File: config.mk
export PLATFORM = asap7
export DESIGN_NAME = ula_mul_seq
export DESIGN_NICKNAME = d
export VERILOG_FILES = /design/src/rtl/ula_pkg.sv /design/src/rtl/ula_mul_seq.sv
export SDC_FILE = /design/constraint.sdc
export NUM_CORES = 1
export LEC_CHECK = 0
export BUFFER_PORTS_ARGS = -buffer_cell BUFx4_ASAP7_75t_R
export CELL_PAD_IN_SITES_DETAIL_PLACEMENT = 2
export CELL_PAD_IN_SITES_GLOBAL_PLACEMENT = 2
export CORE_MARGIN = 3
export CORE_UTILIZATION = 38
export CORNER = BC
export CTS_BUF_LIST = BUFx4_ASAP7_75t_R BUFx8_ASAP7_75t_R
export DETAILED_ROUTE_END_ITERATION = 8
export PLACE_DENSITY_LB_ADDON = 0.3
export SYNTH_ARGS = -nofsm -noshare
export SYNTH_HDL_FRONTEND = slang
export SYNTH_SLANG_ARGS = --single-unit
export TNS_END_PERCENT = 30
File: constraint.sdc
# times in ps, capacitances in fF
create_clock -name clock -period 470 [get_ports clock]
set_input_delay 47 -clock clock [delete_from_list [all_inputs] [get_ports clock]]
set_output_delay 47 -clock clock [all_outputs]
set_load 0.5 [all_outputs]
File: src/rtl/ula_pkg.sv
// ============================================================================
// Module      : ula_pkg
// Description : ULA opcodes and multiply-sequencer state encoding.
// Revision    : 1.0  initial release
// ============================================================================
`default_nettype none

package ula_pkg;

    localparam logic [1:0] ULA_ADD    = 2'b00;
    localparam logic [1:0] ULA_SUB    = 2'b01;
    localparam logic [1:0] ULA_AND    = 2'b10;
    localparam logic [1:0] ULA_BARREL = 2'b11;

    typedef logic [1:0] mul_state_t;

    localparam mul_state_t ST_IDLE  = 2'd0;
    localparam mul_state_t ST_ADD   = 2'd1;
    localparam mul_state_t ST_SHIFT = 2'd2;
    localparam mul_state_t ST_DONE  = 2'd3;

endpackage

`default_nettype wire

File: src/rtl/ula_mul_seq.sv
// ============================================================================
// Module      : ula_mul_seq
// Description : Shift-and-add unsigned multiplier that borrows the shared ULA
//               and barrel shifter, with a start/done handshake.
// Revision    : 1.0  initial release
// ============================================================================
`default_nettype none

module ula_mul_seq
    import ula_pkg::*;
#(
    parameter int W   = 16,
    parameter int SHW = 4
) (
    input  logic           clock,
    input  logic           resetn,
    input  logic           start,
    input  logic           clear,
    input  logic [W-1:0]   op_a,
    input  logic [W-1:0]   op_b,
    output logic           busy,
    output logic           done,
    output logic [W-1:0]   product,
    output logic           ovf,
    output logic           zero,
    output logic [W-1:0]   ula_in_1,
    output logic [W-1:0]   ula_in_2,
    output logic [1:0]     ula_opcode,
    input  logic [W-1:0]   ula_result,
    output logic [W-1:0]   barrel_src,
    output logic [SHW-1:0] barrel_shamt,
    output logic           barrel_left
);

    mul_state_t     state_q, state_d;
    logic [W-1:0]   a_q, a_d;
    logic [W-1:0]   b_q, b_d;
    logic [W-1:0]   acc_q, acc_d;
    logic           ovfr_q, ovfr_d;
    logic [W-1:0]   prod_q, prod_d;
    logic           ovf_q, ovf_d;
    logic           zero_q, zero_d;
    logic [W-1:0]   w_b_shr;

    assign w_b_shr = b_q >> 1;

    always_comb begin
        state_d      = state_q;
        a_d          = a_q;
        b_d          = b_q;
        acc_d        = acc_q;
        ovfr_d       = ovfr_q;
        prod_d       = prod_q;
        ovf_d        = ovf_q;
        zero_d       = zero_q;
        ula_in_1     = '0;
        ula_in_2     = '0;
        ula_opcode   = ULA_ADD;
        barrel_src   = '0;
        barrel_shamt = '0;
        barrel_left  = 1'b0;

        case (state_q)
            ST_IDLE: begin
                if (start) begin
                    a_d     = op_a;
                    b_d     = op_b;
                    acc_d   = '0;
                    ovfr_d  = 1'b0;
                    state_d = ST_ADD;
                end
            end
            ST_ADD: begin
                ula_opcode = ULA_ADD;
                ula_in_1   = acc_q;
                ula_in_2   = b_q[0] ? a_q : '0;
                acc_d      = ula_result;
                if (ula_result < acc_q) begin
                    ovfr_d = 1'b1;
                end
                state_d = ST_SHIFT;
            end
            ST_SHIFT: begin
                ula_opcode   = ULA_BARREL;
                barrel_src   = a_q;
                barrel_shamt = SHW'(1);
                barrel_left  = 1'b1;
                a_d          = ula_result;
                b_d          = w_b_shr;
                if (a_q[W-1] && (w_b_shr != '0)) begin
                    ovfr_d = 1'b1;
                end
                // acc is final after the last ADD, so the result is published
                // on entry to DONE and is valid while done is high.
                if (w_b_shr == '0) begin
                    prod_d  = acc_q;
                    ovf_d   = ovfr_q;
                    zero_d  = (acc_q == '0);
                    state_d = ST_DONE;
                end else begin
                    state_d = ST_ADD;
                end
            end
            ST_DONE: begin
                state_d = ST_IDLE;
            end
            default: begin
                state_d = ST_IDLE;
            end
        endcase

        if (clear) begin
            state_d = ST_IDLE;
            a_d     = a_q;
            b_d     = b_q;
            acc_d   = acc_q;
            ovfr_d  = ovfr_q;
            prod_d  = prod_q;
            ovf_d   = ovf_q;
            zero_d  = zero_q;
        end
    end

    always_ff @(posedge clock or negedge resetn) begin
        if (!resetn) begin
            state_q <= ST_IDLE;
            a_q     <= '0;
            b_q     <= '0;
            acc_q   <= '0;
            ovfr_q  <= 1'b0;
            prod_q  <= '0;
            ovf_q   <= 1'b0;
            zero_q  <= 1'b1;
        end else begin
            state_q <= state_d;
            a_q     <= a_d;
            b_q     <= b_d;
            acc_q   <= acc_d;
            ovfr_q  <= ovfr_d;
            prod_q  <= prod_d;
            ovf_q   <= ovf_d;
            zero_q  <= zero_d;
        end
    end

    assign busy    = (state_q == ST_ADD) || (state_q == ST_SHIFT);
    assign done    = (state_q == ST_DONE);
    assign product = prod_q;
    assign ovf     = ovf_q;
    assign zero    = zero_q;

endmodule

`default_nettype wire

==> results.yml, run 1 <==
status:
  outcome: "completed"
synthesis:
  netlist_instances: 433
  synth_area_per_cell_um2: 0.139
  ys_seq_area_share_pct: 43.5
  ys_ff_latch: 69
  ys_types: 29
  yosysWarnings: 1
  synth_area_um2: 60.2
die:
  die_w_um: 18.6
  die-area_um2: 345
  fp.dieH_um: 18.6
  row_count: 45
  start_util_pct: 39.5
  ios: 127
  core_area_um2: 152
clock_tree:
  cts_resized: 0
  cts_buffer_depth: 2
  cts_setup_buffers: 0
  cts-root-buf: "BUFx4"
  cts_made_buffers: 9
  cts.sinks: 69
  clkLatencyLatePin_ps: 47
  cts_tree: "built"
  path_clk_slew_ps: 17
  cts_max_level: 3
  cts-hold-fix-buffers: 0
final_layout:
  final_cell_mix: "BUFx4, DFFASRHQNx1, TIEHIx1"
  drive_gt1_share_pct: 37.2
  final_common_cell: "BUFx4"
  fin_cells: 690
  final_nets: 647
  diodes: 0
  area_growth_pct: 27.7
worst_setup_path:
  cp_max_fo: 42
  slowest_stage: "NAND2x2"
  critical_path.startpoint_type: "register"
  cp_num_buf_inv: 3
  r2r-start: "state_q[0]"
  path_cells: "INVx1 -> NAND2x2 -> BUFx6f -> NOR2x1 -> BUFx4"
  cp_data_required_time_ps: 423
  critical-path-top-delay-family: "buffers and inverters"
  max_stage_delay_ps: 62
  critical_path_class: "reg -> out"
  cp-end-kind: "output port"
  crit_start: "state_q[1]"
  crit_arrival_ps: 291
timing:
  post-route-period-util_pct: 71.8
  fin_skew_ps: 3.49
  relSlewSlack_pct: 32.6
  drv_slew: 0
  fin_setup_tns_ps: 0
  fin_crit_ps: 338
  tightest_slew_ps: 216
  hold_viol: 0
  grt_setup_unrepaired: "no"
  setup_ws_ps: 132
  fmax_mhz: 2960
  whs_ps: 14.7
  setup-violations-final: 0
place:
  dpl.hpwl_um: 1410
  pre_cts_slack_ps: 161
  place_congestion: 0.533
  place_inst: 674
  port_buffers: 123
drt:
  viasPerCell: 6.63
  antenna_left: 0
  via_count: 4578
  drc: 0
  wire_per_inst_um: 2.56
  wl_um: 1760
  drt_first_pass_iters: 3
  drtIter0Drc: 110
grt:
  grt-ovfl-total: 0
  grt_pass1_wl_um: 2640
  grt_max_degree: 70
  grt_pass1_vias: 4568
  grt_usage_pct: 6.13
flow_run:
  drv_cap: 0
power_and_ir_drop:
  power_density_nw_per_um2: 6880
  vdd_drop_max_uv: 1620
  p_leak_nw: 41.4
min_path:
  hold_path_class: "in -> async"
state kept, by name (all words and copies together) (netlist names):
name	cells
a_q	16
acc_q	16
b_q	16
product	16
state_q	2
ovf	1
ovfr_q	1
zero	1
per-layer routing:
layer | wire length [um] | up-vias | global-route usage (%)
M3 | 816 | 229 | 11.8
M7 | 0 | - | 0
M6 | 0 | 0 | 0
M1 | - | 1681 | -
M4 | 195 | 98 | 3.63
M5 | 150 | 0 | 3.31
M2 | 601 | 2570 | 11.4
cell families (layout without fill, tap and decap cells):
| family | Yosys count | count (layout) | synth area share, % |
|---|---|---|---|
| compound gates | 117 | 117 | 22.0 |
| xor+xnor | 9 | 9 | 2.40 |
| fa+ha+maj | 3 | 3 | 0.654 |
| buf+inv | 87 | 184 | 9.28 |
| flops | 69 | 69 | 43.5 |
| other cells | 2 | 72 | 0.145 |
| simple gates | 146 | 146 | 22.0 |
path summary, 6_finish.rpt:
check,to,slack [ps],cells after the start
worst max register to register,a_q[14],158,6
worst min register to register,b_q[0],42,1
worst min-delay path,product[11],15,1
worst max-delay path,barrel_src[4],132,5
min in group clock,state_q[1],26,3
max in group asynchronous,zero,397,1
cell usage after synthesis (all sizes together):
library cell,instances,share of area [%]
AND2,4,0.58
AND3,6,0.87
AND4,7,1.2
AND5,4,1.1
AO21,8,1.2
AO22,3,0.65
AO221,2,0.48
AOI21,31,6.0
BUF,45,6.2
DFFASRHQN,69,43
INV,42,3.1
MAJ,3,0.65
NAND2,54,7.9
NOR2,50,7.3
NOR3,1,0.27
OA21,19,3.2
OA211,39,7.6
OAI21,15,2.9
OR2,3,0.44
OR3,17,2.5
TIEHI,1,0.073
TIELO,1,0.073
XOR2,9,2.4
layout make-up:
cell class | instances | area (um2)
fill | 1047 | 75.4
multi-input combinational | 275 | 28.4
sequential | 69 | 26.2
timing repair buffer | 126 | 12.9
tie | 72 | 3.15
tap | 90 | 2.62
inverter | 42 | 1.87
clock buffer | 15 | 1.68
clock inverter | 1 | 0.0583
metrics by stage:
step	power [W]	utilization [%]	instance area (um2)
floorplan	0.000326	-	63.2
global placement	0.000371	49.3	75.1
detailed placement	0.000374	49.3	75.1
CTS	0.000532	50.5	76.8
global route	0.000547	50.5	76.8
finish	0.000529	50.5	76.8
worst reg2reg max path, stage delays in order (launching register included):
cell and delay [ps]:
DFFASRHQNx1 62, NAND2x1 18, AO21x1 14, BUFx3 44
INVx1 80, OA211x2 67, AOI21x1 11
where the power goes:
| group | internal, W | switching [W] |
|---|---|---|
| Sequential | 0.000199 | 0.0000391 |
| Combinational | 0.0000693 | 0.0000610 |
| Clock | 0.0000851 | 0.0000752 |
| Total | 0.000353 | 0.000175 |
No activity file was read; power rests on OpenSTA's default activity.
==> run 2: changes to the inputs <==
--- a/config.mk
+++ b/config.mk
@@ -9,7 +9,7 @@
 export CELL_PAD_IN_SITES_DETAIL_PLACEMENT = 2
 export CELL_PAD_IN_SITES_GLOBAL_PLACEMENT = 2
 export CORE_MARGIN = 3
-export CORE_UTILIZATION = 38
+export CORE_UTILIZATION = 32
 export CORNER = BC
 export CTS_BUF_LIST = BUFx4_ASAP7_75t_R BUFx8_ASAP7_75t_R
 export DETAILED_ROUTE_END_ITERATION = 8
==> constraint.sdc (replaced) <==
# times in ps, capacitances in fF
create_clock -name clock -period 276 [get_ports clock]
set_input_delay 27.6 -clock clock [delete_from_list [all_inputs] [get_ports clock]]
set_output_delay 27.6 -clock clock [all_outputs]
set_load 0.5 [all_outputs]
==> results.yml, run 2 (synthesis results as in run 1) <==
status:
  outcome: "completed"
timing:
  hold_viol: 0
  relSlewSlack_pct: 45.8
  drv_slew: 0
  post-route-period-util_pct: 95.3
  fin_crit_ps: 263
  tightest_slew_ps: 173
  fin_setup_tns_ps: 0
  fin_skew_ps: 3.44
  setup-violations-final: 0
  fmax_mhz: 3800
  setup_ws_ps: 12.9
  grt_setup_unrepaired: "no"
clock_tree:
  cts_made_buffers: 9
  cts.sinks: 69
  cts_resized: 0
  clkLatencyLatePin_ps: 48
  path_clk_slew_ps: 17
  cts_max_level: 3
  cts_buffer_depth: 2
  cts-root-buf: "BUFx4"
  cts_tree: "built"
worst_setup_path:
  crit_arrival_ps: 235
  cp-end-kind: "output port"
  critical_path_class: "reg -> out"
  slowest_stage: "DFFASRHQNx1"
  critical_path.startpoint_type: "register"
  cp_max_fo: 57
  cp_data_required_time_ps: 248
  r2r.worst_path.cells: 5
  path_cells: "INVx1 -> NAND2x2 -> BUFx6f -> NOR2x1 -> BUFx4"
  max_stage_delay_ps: 53
die:
  die-area_um2: 388
  ios: 127
  core_area_um2: 181
  fp.dieH_um: 19.7
  start_util_pct: 33.3
  row_count: 49
  die_w_um: 19.7
place:
  dpl.hpwl_um: 1410
  placed_area_um2: 75.8
  port_buffers: 123
  place_congestion: 0.569
  pre_cts_slack_ps: 45.9
power_and_ir_drop:
  power_density_nw_per_um2: 11300
  vdd_drop_max_uv: 2420
  p_leak_nw: 42.4
  total_power_w: 0.000877
final_layout:
  drive_gt1_share_pct: 37.9
  final_nets: 656
  final_cell_mix: "BUFx4, DFFASRHQNx1, TIEHIx1"
  design_area_um2: 77.7
  regArea_um2: 26.2
  multi_input_area_um2: 28.4
  area_growth_pct: 29.1
  utilization_pct: 43.0
  final_common_cell: "BUFx4"
  diodes: 0
  num-fill-cells: 1120
drt:
  viasPerCell: 6.43
  wire_per_inst_um: 2.51
  via_count: 4534
  drtIter0Drc: 105
  drc: 0
  wl_um: 1770
  antenna_left: 0
  drt_first_pass_iters: 4
grt:
  grt_max_degree: 70
  grt_usage_pct: 5.46
  grt_pass1_wl_um: 2620
  grt_pass1_vias: 4350
  grt-ovfl-total: 0
flow_run:
  drv_cap: 0
min_path:
  hold_path_class: "in -> async"
[run 2: critical path, delay by kind of cell, from the launching register on]
family                 cells  cell delay, ps
buffers and inverters      3              69
flip-flops                 1              53
AND/OR/NAND/NOR            2              34
[run 2: power breakdown]
part	switching (W)	total, W	internal, W
logic	0.000105	0.000226	0.000120
clock network	0.000127	0.000248	0.000121
registers	0.0000647	0.000403	0.000339
total	0.000298	0.000877	0.000580
[run 2: timing repair]
action,4_1_cts,5_1_grt
setup buffers,0,3
hold buffers,0,1
endpoints found under the hold margin,0,6
endpoints found under the setup margin,0,6
[run 2: worst paths after layout]
check / start / endpoint / slack, ps
setup reg to reg: state_q[0] / a_q[2] / 38
hold reg to reg: b_q[0] / b_q[0] / 41
min in group clock: clear / state_q[1] / 8
max in group asynchronous: resetn / zero / 205
setup / recovery: state_q[1] / barrel_src[4] / 13
hold / removal: resetn / product[12] / 5
[run 2: layer usage]
layer | global-route usage (%) | up-vias | routed length (um) | part of all wire (%)
M5 | 3.00 | 0 | 147 | 8.3
M6 | 0 | 0 | 0 | 0
M1 | - | 1697 | - | -
M2 | 10.3 | 2515 | 608 | 34
M3 | 10.5 | 235 | 822 | 46
M7 | 0 | - | 0 | 0
M4 | 3.14 | 87 | 195 | 11
[run 2: through the flow]
step,hold slack [ps],instances
3_3_place_gp,41.5,687
4_1_cts,2.66,701
6_report,4.66,705
5_1_grt,5.05,705
3_5_place_dp,40.8,687
2_1_floorplan,1.81,503
[run 2: area by class of cell]
type | instances | share of cell area [%]
flip-flops and latches | 69 | 33.7
tie cells | 72 | 4.05
repair buffers | 135 | 17.7
clock buffers | 12 | 1.76
inverters | 42 | 2.40
multi-input cells | 275 | 36.5
clock inverters | 2 | 0.150
well taps | 98 | 3.68
==> run 3: changes to the inputs <==
==> constraint.sdc (replaced) <==
# times in ps, capacitances in fF
create_clock -name clock -period 230 [get_ports clock]
set_input_delay 23 -clock clock [delete_from_list [all_inputs] [get_ports clock]]
set_output_delay 23 -clock clock [all_outputs]
set_load 0.5 [all_outputs]
==> results.yml, run 3 (synthesis results as in run 1) <==
drt:
  wl_um: 1840
  viasPerCell: 6.41
  drt_first_pass_iters: 2
  via_count: 4644
  drtIter0Drc: 75
  drc: 0
  wire_per_inst_um: 2.54
  antenna_left: 0
worst_setup_path:
  cp_data_required_time_ps: 207
  crit-reg2reg-capture: "product[1]"
  cp-end-kind: "output port"
  slowest_stage: "DFFASRHQNx1"
  critical_path_class: "reg -> out"
  critical_path.startpoint_type: "register"
  critical-path-top-delay-family: "buffers and inverters"
  max_stage_delay_ps: 48
  crit_arrival_ps: 198
  cp_max_fo: 16
  r2r.worst_path.cells: 6
  rrSetupSlack_ps: 14
  path_cells: "BUFx3 -> OR3x1 -> BUFx5 -> NOR2x1 -> BUFx4"
  cp_num_buf_inv: 3
  r2r-start: "b_q[2]"
timing:
  setup-violations-final: 0
  relSlewSlack_pct: 48.7
  whs_ps: 2.97
  fmax_mhz: 4520
  tightest_slew_ps: 164
  drv_slew: 0
  post-route-period-util_pct: 96.1
  fin_crit_ps: 221
  fin_setup_tns_ps: 0
  fin_skew_ps: 3.91
  hold_viol: 0
place:
  port_buffers: 123
  place_congestion: 0.563
  place_inst: 701
  dpl.hpwl_um: 1480
min_path:
  hp-start: "op_b[15]"
  hold_path_class: "in -> reg"
  holdPathEnd: "b_q[15]"
  whs_path_depth: 3
die:
  die_w_um: 19.7
  start_util_pct: 33.3
  die-area_um2: 388
  fp.dieH_um: 19.7
  row_count: 49
  core_area_um2: 181
  ios: 127
clock_tree:
  cts-root-buf: "BUFx4"
  path_clk_slew_ps: 17
  cts_max_level: 3
  cts_tree: "built"
  clkLatencyLatePin_ps: 48
  cts_buffer_depth: 2
  cts.sinks: 69
  cts_made_buffers: 9
grt:
  grt_max_degree: 59
  grt_pass1_wl_um: 2720
  grt_usage_pct: 5.62
  grt-ovfl-total: 0
  grt_pass1_vias: 4638
final_layout:
  utilization_pct: 44.1
  final_cell_mix: "BUFx4, DFFASRHQNx1, TIEHIx1"
  final_common_cell: "BUFx4"
  fin_cells: 724
  num-fill-cells: 1142
  diodes: 0
  final_nets: 673
  area_growth_pct: 32.4
  drive_gt1_share_pct: 39.8
power_and_ir_drop:
  p_leak_nw: 44.7
  clkPwrFrac_pct: 29.6
  total_power_w: 0.00110
  power.switching_fraction_pct: 34.2
  p_switching_w: 0.000375
  vdd_drop_max_uv: 3410
  power_density_nw_per_um2: 13800
  p_int_w: 0.000723
  p_seq_share_pct: 43.2
  power.share.combinational_pct: 27.1
status:
  outcome: "completed"
flow_run:
  drv_cap: 0
## run 3: repair_timing
| item | 4_1_cts | 5_1_grt |
|---|---|---|
| endpoints found under the hold margin | 25 | 2 |
| hold buffers | 1 | 2 |
| pin swaps | 0 | 1 |
| setup endpoints to repair | 18 | 32 |
| resized for setup | 1 | 4 |
| setup buffers | 2 | 2 |
## run 3: metrics by stage
step	area (um2)	setup WS (ps)
after detailed placement	77.2	18.8
after CTS	79.2	1.14
final	79.6	8.98
after global routing	79.6	-1.30
after global placement	77.2	20.6
after floorplan	63.2	16.7
## run 3: worst max-delay path by stage
stage,startpoint,end,cells after the start
floorplan,b_q[2],product[3],7
global placement,b_q[3],product[11],6
detailed placement,b_q[2],product[2],6
CTS,state_q[0],barrel_src[6],4
global route,state_q[0],ula_in_2[1],5
finish,state_q[0],ula_in_2[13],5
## run 3: metal layers
layer | track usage (%) | wire [um]
M3 | 10.9 | 875
M5 | 3.03 | 139
M6 | 0 | 0
M7 | 0 | 0
M2 | 10.5 | 633
M4 | 3.17 | 192
## run 3: layout make-up
| class | count | area [um2] | share of cell area [%] |
|---|---|---|---|
| inverter | 42 | 1.87 | 2.34 |
| clock inverter | 3 | 0.233 | 0.293 |
| clock buffer | 13 | 1.47 | 1.85 |
| sequential | 69 | 26.2 | 32.8 |
| multi-input combinational | 275 | 28.4 | 35.6 |
| timing repair buffer | 152 | 15.5 | 19.5 |
| tap | 98 | 2.86 | 3.59 |
| tie | 72 | 3.15 | 3.95 |
## run 3: worst register-to-register path: cells and delay by family, from the launching register on
| family | cells | stage delay [ps] |
|---|---|---|
| AND/OR/NAND/NOR | 4 | 114 |
| flip-flops | 1 | 45 |
| AO/OA/AOI/OAI | 1 | 23 |
| buffers and inverters | 1 | 22 |
## run 3: power by group through the flow
stage	Clock (W)	Sequential (W)	Combinational (W)
floorplan	0	0.000468	0.000197
global placement	0	0.000484	0.000290
detailed placement	0	0.000485	0.000294
CTS	0.000330	0.000476	0.000297
global route	0.000346	0.000479	0.000314
finish	0.000325	0.000475	0.000298
